### config.mk
export PLATFORM = ihp-sg13g2
export DESIGN_NAME = mem_arbiter
export DESIGN_NICKNAME = d
export VERILOG_FILES = /design/src/rtl/cpu_pkg.sv /design/src/rtl/arb_pick.sv /design/src/rtl/mem_arbiter.sv
export SDC_FILE = /design/constraint.sdc
export NUM_CORES = 1
export LEC_CHECK = 0
export ABC_AREA = 1
export BUFFER_PORTS_ARGS = -buffer_cell sg13g2_buf_2
export CAP_MARGIN = 25
export CORE_ASPECT_RATIO = 1.2
export CORE_MARGIN = 17
export CORE_UTILIZATION = 38
export CTS_CLUSTER_DIAMETER = 150
export DETAILED_ROUTE_END_ITERATION = 7
export MAX_ROUTING_LAYER = Metal4
export PLACE_DENSITY = 0.69
export SYNTH_ARGS = -nofsm -noshare
export SYNTH_HDL_FRONTEND = slang
export SYNTH_HIERARCHICAL = 1
export SYNTH_SLANG_ARGS = --single-unit
### constraint.sdc
create_clock -name clk -period 1.75 [get_ports clk]
set_clock_uncertainty 0.15 [all_clocks]
set_input_delay 0.0875 -clock clk [delete_from_list [all_inputs] [get_ports clk]]
set_output_delay 0.0875 -clock clk [all_outputs]
set_load 0.1 [all_outputs]
### src/rtl/cpu_pkg.sv
// Shared types for the RAM arbiter: FSM states and requester ids.
package cpu_pkg;

  typedef enum logic [1:0] {IDLE, ACCESS, RESP} arb_state_t;
  typedef enum logic [1:0] {REQ_NONE, REQ_LD, REQ_DT, REQ_IF} req_id_t;

  // Wide enough for MAX_CONSEC up to 15.
  localparam int CONSEC_W = 4;

endpackage

### src/rtl/arb_pick.sv
// Fixed-priority pick loader > data > fetch; starve lets a waiting fetch beat data.
// Purely combinational, no backpressure of its own.
module arb_pick
  import cpu_pkg::*;
(
  input  logic    ld_req,
  input  logic    dt_req,
  input  logic    if_req,
  input  logic    starve,
  output req_id_t pick
);

  always_comb begin
    pick = REQ_NONE;
    if (ld_req) begin
      pick = REQ_LD;
    end else if (dt_req && !(if_req && starve)) begin
      pick = REQ_DT;
    end else if (if_req) begin
      pick = REQ_IF;
    end
  end

endmodule

### src/rtl/mem_arbiter.sv
// Serialises loader/data/fetch onto one synchronous RAM port, one access at a time.
// Read: gnt +1, rvalid +2, idle +3 cycles; write: gnt +1, idle +2; losers wait with req held.
module mem_arbiter
  import cpu_pkg::*;
#(
  parameter int ADDR_W     = 16,
  parameter int DATA_W     = 8,
  parameter int MAX_CONSEC = 3
) (
  input  logic              clk,
  input  logic              rst,
  input  logic              ld_req,
  input  logic              dt_req,
  input  logic              if_req,
  input  logic              ld_we,
  input  logic              dt_we,
  input  logic [ADDR_W-1:0] ld_addr,
  input  logic [ADDR_W-1:0] dt_addr,
  input  logic [ADDR_W-1:0] if_addr,
  input  logic [DATA_W-1:0] ld_wdata,
  input  logic [DATA_W-1:0] dt_wdata,
  output logic              ld_gnt,
  output logic              dt_gnt,
  output logic              if_gnt,
  output logic              ld_rvalid,
  output logic              dt_rvalid,
  output logic              if_rvalid,
  output logic [DATA_W-1:0] rdata,
  output logic              mem_en,
  output logic              mem_we,
  output logic [ADDR_W-1:0] mem_addr,
  output logic [DATA_W-1:0] mem_wdata,
  input  logic [DATA_W-1:0] mem_rdata,
  output logic              cpu_stall
);

  localparam logic [CONSEC_W-1:0] MAX_C = CONSEC_W'(MAX_CONSEC);

  arb_state_t          state;
  arb_state_t          state_nxt;
  req_id_t             pick;
  req_id_t             win;
  logic                lat_we;
  logic [ADDR_W-1:0]   lat_addr;
  logic [DATA_W-1:0]   lat_wdata;
  logic [CONSEC_W-1:0] consec;
  logic                starve;
  logic                take;

  assign starve = (consec == MAX_C);
  assign take   = (state == IDLE) && (pick != REQ_NONE);

  arb_pick u_pick (
    .ld_req (ld_req),
    .dt_req (dt_req),
    .if_req (if_req),
    .starve (starve),
    .pick   (pick)
  );

  always_ff @(posedge clk) begin
    if (rst) begin
      state <= IDLE;
    end else begin
      state <= state_nxt;
    end
  end

  always_ff @(posedge clk) begin
    if (rst) begin
      win       <= REQ_NONE;
      lat_we    <= 1'b0;
      lat_addr  <= '0;
      lat_wdata <= '0;
      consec    <= '0;
    end else if (take) begin
      win <= pick;
      case (pick)
        REQ_LD: begin
          lat_we    <= ld_we;
          lat_addr  <= ld_addr;
          lat_wdata <= ld_wdata;
        end
        REQ_DT: begin
          lat_we    <= dt_we;
          lat_addr  <= dt_addr;
          lat_wdata <= dt_wdata;
          // Only data grants taken over a waiting fetch count toward the guard.
          if (if_req) begin
            consec <= starve ? consec : consec + CONSEC_W'(1);
          end else begin
            consec <= '0;
          end
        end
        REQ_IF: begin
          lat_we    <= 1'b0;
          lat_addr  <= if_addr;
          lat_wdata <= '0;
          consec    <= '0;
        end
        default: ;
      endcase
    end
  end

  always_comb begin
    state_nxt = state;
    ld_gnt    = 1'b0;
    dt_gnt    = 1'b0;
    if_gnt    = 1'b0;
    ld_rvalid = 1'b0;
    dt_rvalid = 1'b0;
    if_rvalid = 1'b0;
    mem_en    = 1'b0;
    mem_we    = 1'b0;
    rdata     = '0;
    case (state)
      IDLE: begin
        if (pick != REQ_NONE) state_nxt = ACCESS;
      end
      ACCESS: begin
        mem_en    = 1'b1;
        mem_we    = lat_we;
        ld_gnt    = (win == REQ_LD);
        dt_gnt    = (win == REQ_DT);
        if_gnt    = (win == REQ_IF);
        state_nxt = lat_we ? IDLE : RESP;
      end
      RESP: begin
        ld_rvalid = (win == REQ_LD);
        dt_rvalid = (win == REQ_DT);
        if_rvalid = (win == REQ_IF);
        rdata     = mem_rdata;
        state_nxt = IDLE;
      end
      default: state_nxt = IDLE;
    endcase
  end

  assign mem_addr  = lat_addr;
  assign mem_wdata = lat_wdata;
  assign cpu_stall = (dt_req && !dt_gnt) || (if_req && !if_gnt);

endmodule

* Yosys cells after proc, flatten, opt, wreduce, memory -nomap -nowiden
Cells that the tools add are included.
W data, S select, Z words.
** Storage, ports and cells
- Register bits :: 33
- Output and inout port bits :: 41
- Logic and storage cells :: 54
** Operators by class
- $add $sub $neg :: 1
- Equal/unequal tests :: 11
- Mux-type cells :: 21
- Reductions and logical operators :: 15
** Operators by type and width (count)
- $pmux W16 S3 :: 1
- $pmux W8 S3 :: 1
- $eq A2 B2 Y1 const B :: 5
- $mux W2 :: 5
- $mux W1 :: 8
- $mux W4 :: 2
- $mux W8 :: 1
- $pmux W4 S2 :: 1
- $eq A2 B1 Y1 const B :: 3
- $logic_and A1 B1 Y1 :: 5
- $add A4 B1 Y4 const B :: 1
- $eq A4 B2 Y1 const B :: 1
- $pmux W2 S2 :: 1
- $reduce_bool A2 Y1 :: 2
- $logic_not A1 Y1 :: 3
- $ne A3 B3 Y1 const B :: 1
- $pmux W1 S3 :: 1
- $reduce_and A3 Y1 :: 1
- $reduce_bool A3 Y1 :: 1
- $logic_not A2 Y1 :: 1
- $ne A2 B1 Y1 const B :: 1
- $reduce_and A2 Y1 :: 1
- $logic_or A1 B1 Y1 :: 1

* Depth between registers and ports, before layout
Gate-level depths: netlist of the first run.
- Word-level depth :: 9
- Mapped depth :: 13

* Modules after synthesis
Netlist of the first run, hierarchy kept.
** By module, submodules not included
- mem_arbiter :: times used 1, cells an instance 213, area each 3407.1 um2
- arb_pick :: times used 1, cells an instance 7, area each 63.5 um2

* Worst setup path after synthesis of the first run
OpenSTA, ideal clock, no wires.
- Kind :: flip-flop to output port
- Start point :: register state[0]
- End point :: output cpu_stall
- Arrival :: 2186 ps
- Setup slack :: -673 ps
- Stages on the path, launching flop included :: 6
- Buffers on the path :: 0
- Cell sequence :: dfrbpq_1 inv_1 nor2_2 inv_1 nor2_1 o21ai_1
** On the way
- Word-level cells in the longest chain between the ends :: 5
- Elaborated cells between the ends (all ways) :: 8
** Ends and longest elaborated chain
- from (decl) :: line mem_arbiter.sv:39 : arb_state_t state;
- from (signal assigned) :: line mem_arbiter.sv:65 : state <= state_nxt;
- $eq A2 B1 Y1 :: line mem_arbiter.sv:117 : case (state)
- $mux W1 :: line mem_arbiter.sv:117
- named net if_gnt :: line mem_arbiter.sv:24 : output logic if_gnt,
- $logic_not A1 Y1 :: line mem_arbiter.sv:142 : assign cpu_stall = (dt_req && !dt_gnt) || (if_req && !if_gnt);
- $logic_and A1 B1 Y1 :: line mem_arbiter.sv:142
- $logic_or A1 B1 Y1 :: line mem_arbiter.sv:142
- to (decl) :: line mem_arbiter.sv:34 : output logic cpu_stall
The timed path passes the listed nets, and every way through them passes these cells.

* Worst setup path in the final report of the first run
- Start point :: register consec[0]
- End point :: register lat_addr[12], in the netlist mem_addr[12]
** On the way
- Word-level cells in the longest chain between the ends :: 9
- Elaborated cells between the ends (all ways) :: 14
** Ends and longest elaborated chain
- from (decl) :: line mem_arbiter.sv:46 : logic [CONSEC_W-1:0] consec;
- from (signal assigned) :: line mem_arbiter.sv:90 : consec <= starve ? consec : consec + CONSEC_W'(1);
- $eq A4 B2 Y1 (*) :: line mem_arbiter.sv:50 : assign starve = (consec == MAX_C);
- named net starve :: line mem_arbiter.sv:47 : logic starve;
- $logic_and A1 B1 Y1 (*) :: line arb_pick.sv:17 : end else if (dt_req && !(if_req && starve)) begin
- $logic_not A1 Y1 (*) :: line arb_pick.sv:17
- $logic_and A1 B1 Y1 (*) :: line arb_pick.sv:17
- $mux W2 (*) :: line arb_pick.sv:17
- $mux W2 (*) :: line arb_pick.sv:15 : if (ld_req) begin
- named net pick[0] :: line mem_arbiter.sv:41 : req_id_t pick;
- $eq A2 B2 Y1 (tied with other cells) :: line mem_arbiter.sv:78 : case (pick)
- $reduce_bool A3 Y1 (no line) / $logic_and A1 B1 Y1 (equally long branches)
- $reduce_and A2 Y1 (no line)
- to (signal assigned) :: line mem_arbiter.sv:81 : lat_addr <= ld_addr;
- to (signal assigned) :: line mem_arbiter.sv:86 : lat_addr <= dt_addr;
- to (signal assigned) :: line mem_arbiter.sv:97 : lat_addr <= if_addr;
- to (decl) :: line mem_arbiter.sv:44 : logic [ADDR_W-1:0] lat_addr;
Mark *: on every way through the listed nets, which the timed path passes. The rest lies on a longest branch.
A chain may end at the register's enable or synchronous reset.

==> reports/results.tsv, run 1 <==
stage	metric	value	unit
cells_and_area	Final nets	537	
synth	most common cell in the synthesized netlist	dfrbpq_1	
setup_path	Buf+Inv Stages, Crit Path	2	
setup_path	CP Max Fanout	7	
setup_path	Top delay family on crit path	simple AND/OR/NAND/NOR gates	
setup_path	CP Launch Point	consec[0]	
timing	Slew @ Worst Pin	355.2	ps
pwr	pwr dens	378.1	nW/um^2
placed_design	Inst Count DP	383	
cells_and_area	Antenna Cells	0	
setup_path	critical-path cell list	nand2_2 > nor3_2 > inv_4 > nand2_2 > nand2_2 > nand2_2 > nand2_2 > nor2b_1 > a221oi_1 > dlygate4sd3_1 > a21oi_1	
route	Pre-antenna DRT Iters	4	
pwr	P_leak	235.8	nW
timing	Slew headroom	0.8583	
synth	largest area contributor in the netlist	dfrbpq_1	
route	Final ANT Viol Nets	0	
route	initial DRC count	171	
setup_path	crit path DAT	1620	ps
grt	initial antenna violation count	0	
floorplan	core box area	8867	sq um
cells_and_area	fin util	0.6695	
setup_path	crit path kind	flop to flop	
job	Max-cap violations	0	
clocking	CTS Buffer Depth	2	
timing	final worst slack	81.15	ps
route	vias per inst	5.384	
timing	fmax	599.2	MHz
grt	number of global-route vias before repair	2447	
synth	Yosys top cell area share	0.4658	
clocking	CTS tree	built	
floorplan	initial core utilization	0.3914	
timing	Slew Viols, Final	0	
floorplan	n_taps	0	
timing	Final Hold Fails	0	
timing	max-fanout violation count	0	
placed_design	hpwl dp	7864	um
synth	top cells by count, synth	dfrbpq_1, a21oi_1, nor2b_1	
clocking	total CTS buffers	9	
synth	Yosys reg bits	33	
setup_path	R2R setup slack	80	ps
grt	GRT Overall Usage	0.1278	
synth	synthesized cell area	3471	sq um
setup_path	r2r startpoint	consec[0]	
pwr	maximum vdd drop	5136	uV
cells_and_area	non-filler cells, final	463	
grt	largest net degree at the start of global routing	9	
worst_hold_path	worst min path class	input pin to flop	
synth	largest cells by area after synthesis	dfrbpq_1, a21oi_1, nor2b_1	
setup_path	worst r2r dst	mem_addr[12]	
synth	syn_area_per_cell	15.78	sq um
floorplan	io pins	120	
floorplan	Total Die Area	16820	sq um
synth	top_reg_cell synth	dfrbpq_1	
setup_path	Crit. path cell count	11	
synth	synthesized instance count	220	
floorplan	chip width	121.2	um
placed_design	IO buf count	119	
setup_path	Worst path slowest cell	dlygate4sd3_1	
cells_and_area	fill count	426	
setup_path	critical path required time	1700	ps
clocking	Worst-Skew Late Latency	220	ps
setup_path	CP endpoint kind	flop	
route	final WL	11450	um
cells_and_area	Area Growth Syn to Fin	71.04	%
placed_design	GPL Wtd Cong	0.7152	
worst_hold_path	Worst Min Path Start	if_addr[7]	
setup_path	FF-to-FF path depth	11	
clocking	Clock Sinks	33	
synth	Yosys warnings	4	
grt	total grt overflow	0	
setup_path	crit path to	mem_addr[12]	
route	WL per Instance	24.72	um
route	vias after detailed routing	2493	
timing	Tcrit/Tclk final	0.9536	
grt	first-pass GRT wire length	16950	um
setup_path	kind of start point of the critical path	flop	
timing	Hold WS	20.80	ps
timing	minimum clock period	1669	ps
setup_path	CP most frequent cell	nand2_2	
setup_path	max incr delay on CP	410	ps
floorplan	Rows	27	
run_status	outcome	finished, final reports clean	
clocking	CTS root buf	buf_4	
synth	Synth cell types	24	
synth	sequential area share after synthesis	0.4658	
floorplan	die height	138.7	um
clocking	H-tree Lvls	3	
timing	Final setup violation count	0	
clocking	clock-pin transition on the worst setup and hold timing paths	40	ps
placed_design	worst slack at placement	167.2	ps
cells_and_area	share of cells above drive strength 1	0.3326	
route	DRC viols	0	
power by group:
part / internal (mW) / switching (mW)
registers: 1.12 / 0.0324
clock network: 0.200 / 0.183
logic: 0.238 / 0.468
worst min-delay path by stage:
stage / endpoint / slack (ps) / cells past startpoint
2_1_floorplan: consec[0] / -10 / 1
4_1_cts: mem_addr[7] / 0.8 / 4
3_5_place_dp: win[0] / 110 / 2
6_report: mem_addr[7] / 20 / 4
5_1_grt: mem_addr[7] / 10 / 4
3_3_place_gp: win[0] / 110 / 2
tightest hold or removal path: stages:
cell and delay (ps):
buf_2 50, nor2b_1 60, a221oi_1 80, a21oi_1 70
cell families after synthesis:
logic type      Yosys count  share of synthesized area
flops                    33                     0.4658
other cells               1                   0.002091
simple gates             80                     0.2081
compound gates           80                     0.2388
buf+inv                  26                    0.08521
sequential cells by signal, summed over array words and instances (netlist names):
register   count
state          2
lat_we         1
mem_wdata      8
mem_addr      16
consec         4
win            2
repair_timing:
action | CTS | global route
setup buffers | 0 | 6
endpoints found under the hold margin | 32 | 1
gates resized for setup | 0 | 1
hold buffers | 58 | 1
endpoints found under the setup margin | 0 | 5
per-layer routing:
| metal | wire length, um | global-route usage |
|---|---|---|
| Metal2 | 6038 | 0.2489 |
| Metal3 | 4389 | 0.1243 |
| Metal4 | 1017 | 0.01105 |
| Metal5 | 0 | - |
cell usage in the layout (no fill, tap or decap), types with 4 or more instances in the layout:
master           n
o21ai_1         27
nand2_2          8
nor2_1           9
inv_2            4
tiehi           33
a22oi_1          9
buf_2          119
dlygate4sd3_1   58
nor3_1           6
inv_1           13
nor2b_1         28
nand2_1         15
a21oi_1         28
dfrbpq_1        31
buf_1           31
a221oi_1        16
nand3_1          4
nor2_2           6
buf_4            9
metrics by stage:
step	power, mW	cell area, sq um	TNS, ps
6_report	2.245	5937	0
5_1_grt	2.336	5937	-33.06
4_1_cts	2.247	5891	0
3_5_place_dp	1.774	4776	0
3_3_place_gp	1.766	4776	0
2_1_floorplan	1.621	3712	-485.2
cell type report:
class	count	area [sq um]	share of cell area
timing repair buffer	208	2252	0.3793
sequential	33	1620	0.2729
multi-input combinational	160	1555	0.2619
tie	33	239.5	0.04034
clock buffer	9	130.6	0.02200
inverter	13	101.6	0.01711
clock inverter	7	38.10	0.006418
Power figures use the tool's default switching activity.
==> inputs of run 2 (changes only) <==
GPL_TIMING_DRIVEN = 1   (was not set)
PLACE_DENSITY = 0.72   (was 0.69)
clock period = 1.5 ns   (was 1.75 ns; I/O delays follow)
==> reports/results.tsv, run 2 (synthesized netlist as in run 1, its figures left out) <==
stage	metric	value	unit
run_status	outcome	finished, final reports clean	
grt	GRT Overall Usage	0.1370	
route	WL per Instance	25.81	um
route	initial DRC count	287	
setup_path	crit path kind	flop to flop	
cells_and_area	Largest register FFs	16	
route	DRC viols	0	
floorplan	Total Die Area	16820	sq um
placed_design	GPL Wtd Cong	0.7432	
worst_hold_path	Worst Min Path Start	if_addr[3]	
job	Max-cap violations	0	
setup_path	CP Max Fanout	5	
floorplan	die height	138.7	um
setup_path	kind of start point of the critical path	flop	
floorplan	Rows	27	
placed_design	worst slack at placement	48.81	ps
cells_and_area	commonest non-fill, non-tap cell in the layout	buf_2	
route	vias per inst	5.458	
timing	minimum clock period	1399	ps
route	Pre-antenna DRT Iters	4	
timing	max-fanout violation count	0	
setup_path	r2r startpoint	consec[1]	
pwr	P_leak	228.3	nW
setup_path	critical-path cell list	nand2_2 > nor3_2 > inv_4 > nand2_2 > nand2_2 > nand2_2 > nand2_2 > buf_1 > buf_1 > nor2b_1 > a221oi_1 > a21oi_1	
timing	Final Hold Fails	0	
timing	Slew @ Worst Pin	225.7	ps
cells_and_area	FF/Latch Area	1620	sq um
timing	final worst slack	101.2	ps
worst_hold_path	WHS Path Cells	4	
grt	total grt overflow	0	
timing	fmax	714.9	MHz
floorplan	chip width	121.2	um
clocking	clock-pin transition on the worst setup and hold timing paths	40	ps
floorplan	core box area	8867	sq um
cells_and_area	most frequent cells in the layout	buf_2, dlygate4sd3_1, tiehi	
setup_path	crit path DAT	1340	ps
pwr	pwr dens	433.3	nW/um^2
clocking	CTS root buf	buf_4	
timing	Slew Viols, Final	0	
setup_path	CP endpoint kind	flop	
timing	Final setup violation count	0	
timing	RSZ-0062 raised after global routing	false	
clocking	CTS Buffer Depth	2	
cells_and_area	Antenna Cells	0	
grt	largest net degree at the start of global routing	9	
clocking	CTS tree	built	
floorplan	n_taps	0	
route	Final ANT Viol Nets	0	
grt	initial antenna violation count	0	
cells_and_area	fill count	420	
setup_path	max incr delay on CP	210	ps
placed_design	IO buf count	119	
setup_path	CP most frequent cell	nand2_2	
setup_path	Worst path slowest cell	dfrbpq_1	
worst_hold_path	worst min path class	input pin to flop	
setup_path	FF-to-FF path depth	12	
grt	number of global-route vias before repair	2581	
cells_and_area	Final nets	546	
route	final WL	12180	um
setup_path	critical path required time	1440	ps
clocking	total CTS buffers	9	
pwr	Pwr Total	2.646	mW
timing	Slew headroom	0.9100	
clocking	Clock Sinks	33	
cells_and_area	Area Growth Syn to Fin	75.90	%
setup_path	Buf+Inv Stages, Crit Path	3	
setup_path	R2R setup slack	100	ps
clocking	H-tree Lvls	3	
floorplan	initial core utilization	0.3914	
clocking	Worst-Skew Late Latency	220	ps
setup_path	Top delay family on crit path	simple AND/OR/NAND/NOR gates	
setup_path	worst r2r dst	mem_addr[1]	
route	vias after detailed routing	2576	
cells_and_area	area occupied by multi-input gates	1562	sq um
placed_design	hpwl dp	7650	um
worst_hold_path	Worst Hold End	mem_addr[3]	
grt	first-pass GRT wire length	18170	um
pwr	maximum vdd drop	5699	uV
cells_and_area	fin util	0.6886	
floorplan	io pins	120	
cells_and_area	share of cells above drive strength 1	0.3496	
timing	Tcrit/Tclk final	0.9326	
run 2: metal layers:
| layer | GRT usage | wire length (um) | part of all wire | vias to the layer above |
|---|---|---|---|---|
| Metal1 | - | - | - | 1268 |
| Metal2 | 0.2659 | 6438 | 0.53 | 1157 |
| Metal3 | 0.1378 | 4817 | 0.40 | 151 |
| Metal4 | 0.007274 | 924 | 0.076 | 0 |
| Metal5 | - | 0 | 0 | - |
run 2: through the flow:
stage,area [sq um],instances,setup TNS (ps),hold WS [ps]
2_1_floorplan,3720,252,-1015,-22.28
3_3_place_gp,4821,385,0,100.7
3_5_place_dp,4821,385,0,97.45
4_1_cts,6051,466,0,6.465
5_1_grt,6105,472,0,2.603
6_report,6105,472,0,22.11
run 2: worst min-delay path, cell delays in order:
cell	delay, ps
buf_2	60
nor2b_1	70
a221oi_1	80
a21oi_1	80
run 2: worst max path at each step:
| stage | start | endpoint | slack (ps) | cells after the start |
|---|---|---|---|---|
| after detailed placement | consec[0] | mem_addr[1] | 50 | 11 |
| after floorplan | state[0] | cpu_stall | -590 | 6 |
| final | consec[1] | mem_addr[1] | 100 | 12 |
| after global routing | consec[1] | mem_addr[5] | 0.4 | 10 |
| after CTS | consec[0] | mem_addr[1] | 20 | 11 |
| after global placement | consec[0] | mem_addr[5] | 120 | 11 |
run 2: final cells by class:
class | instances | share of cell area
tie | 33 | 0.03923
inverter | 13 | 0.01664
sequential | 33 | 0.2654
multi-input combinational | 160 | 0.2559
clock inverter | 7 | 0.006241
clock buffer | 9 | 0.02140
timing repair buffer | 217 | 0.3952
run 2: report_power, final:
part,internal (mW),switching [mW],total [mW]
clock network,0.233,0.217,0.451
registers,1.31,0.0369,1.35
logic,0.295,0.553,0.849
run 2: what timing repair did:
item | CTS | global route
endpoints found under the setup margin | 0 | 23
hold endpoints to repair | 31 | 0
resized for setup | 0 | 6
setup buffers | 0 | 6
hold buffers | 65 | 0
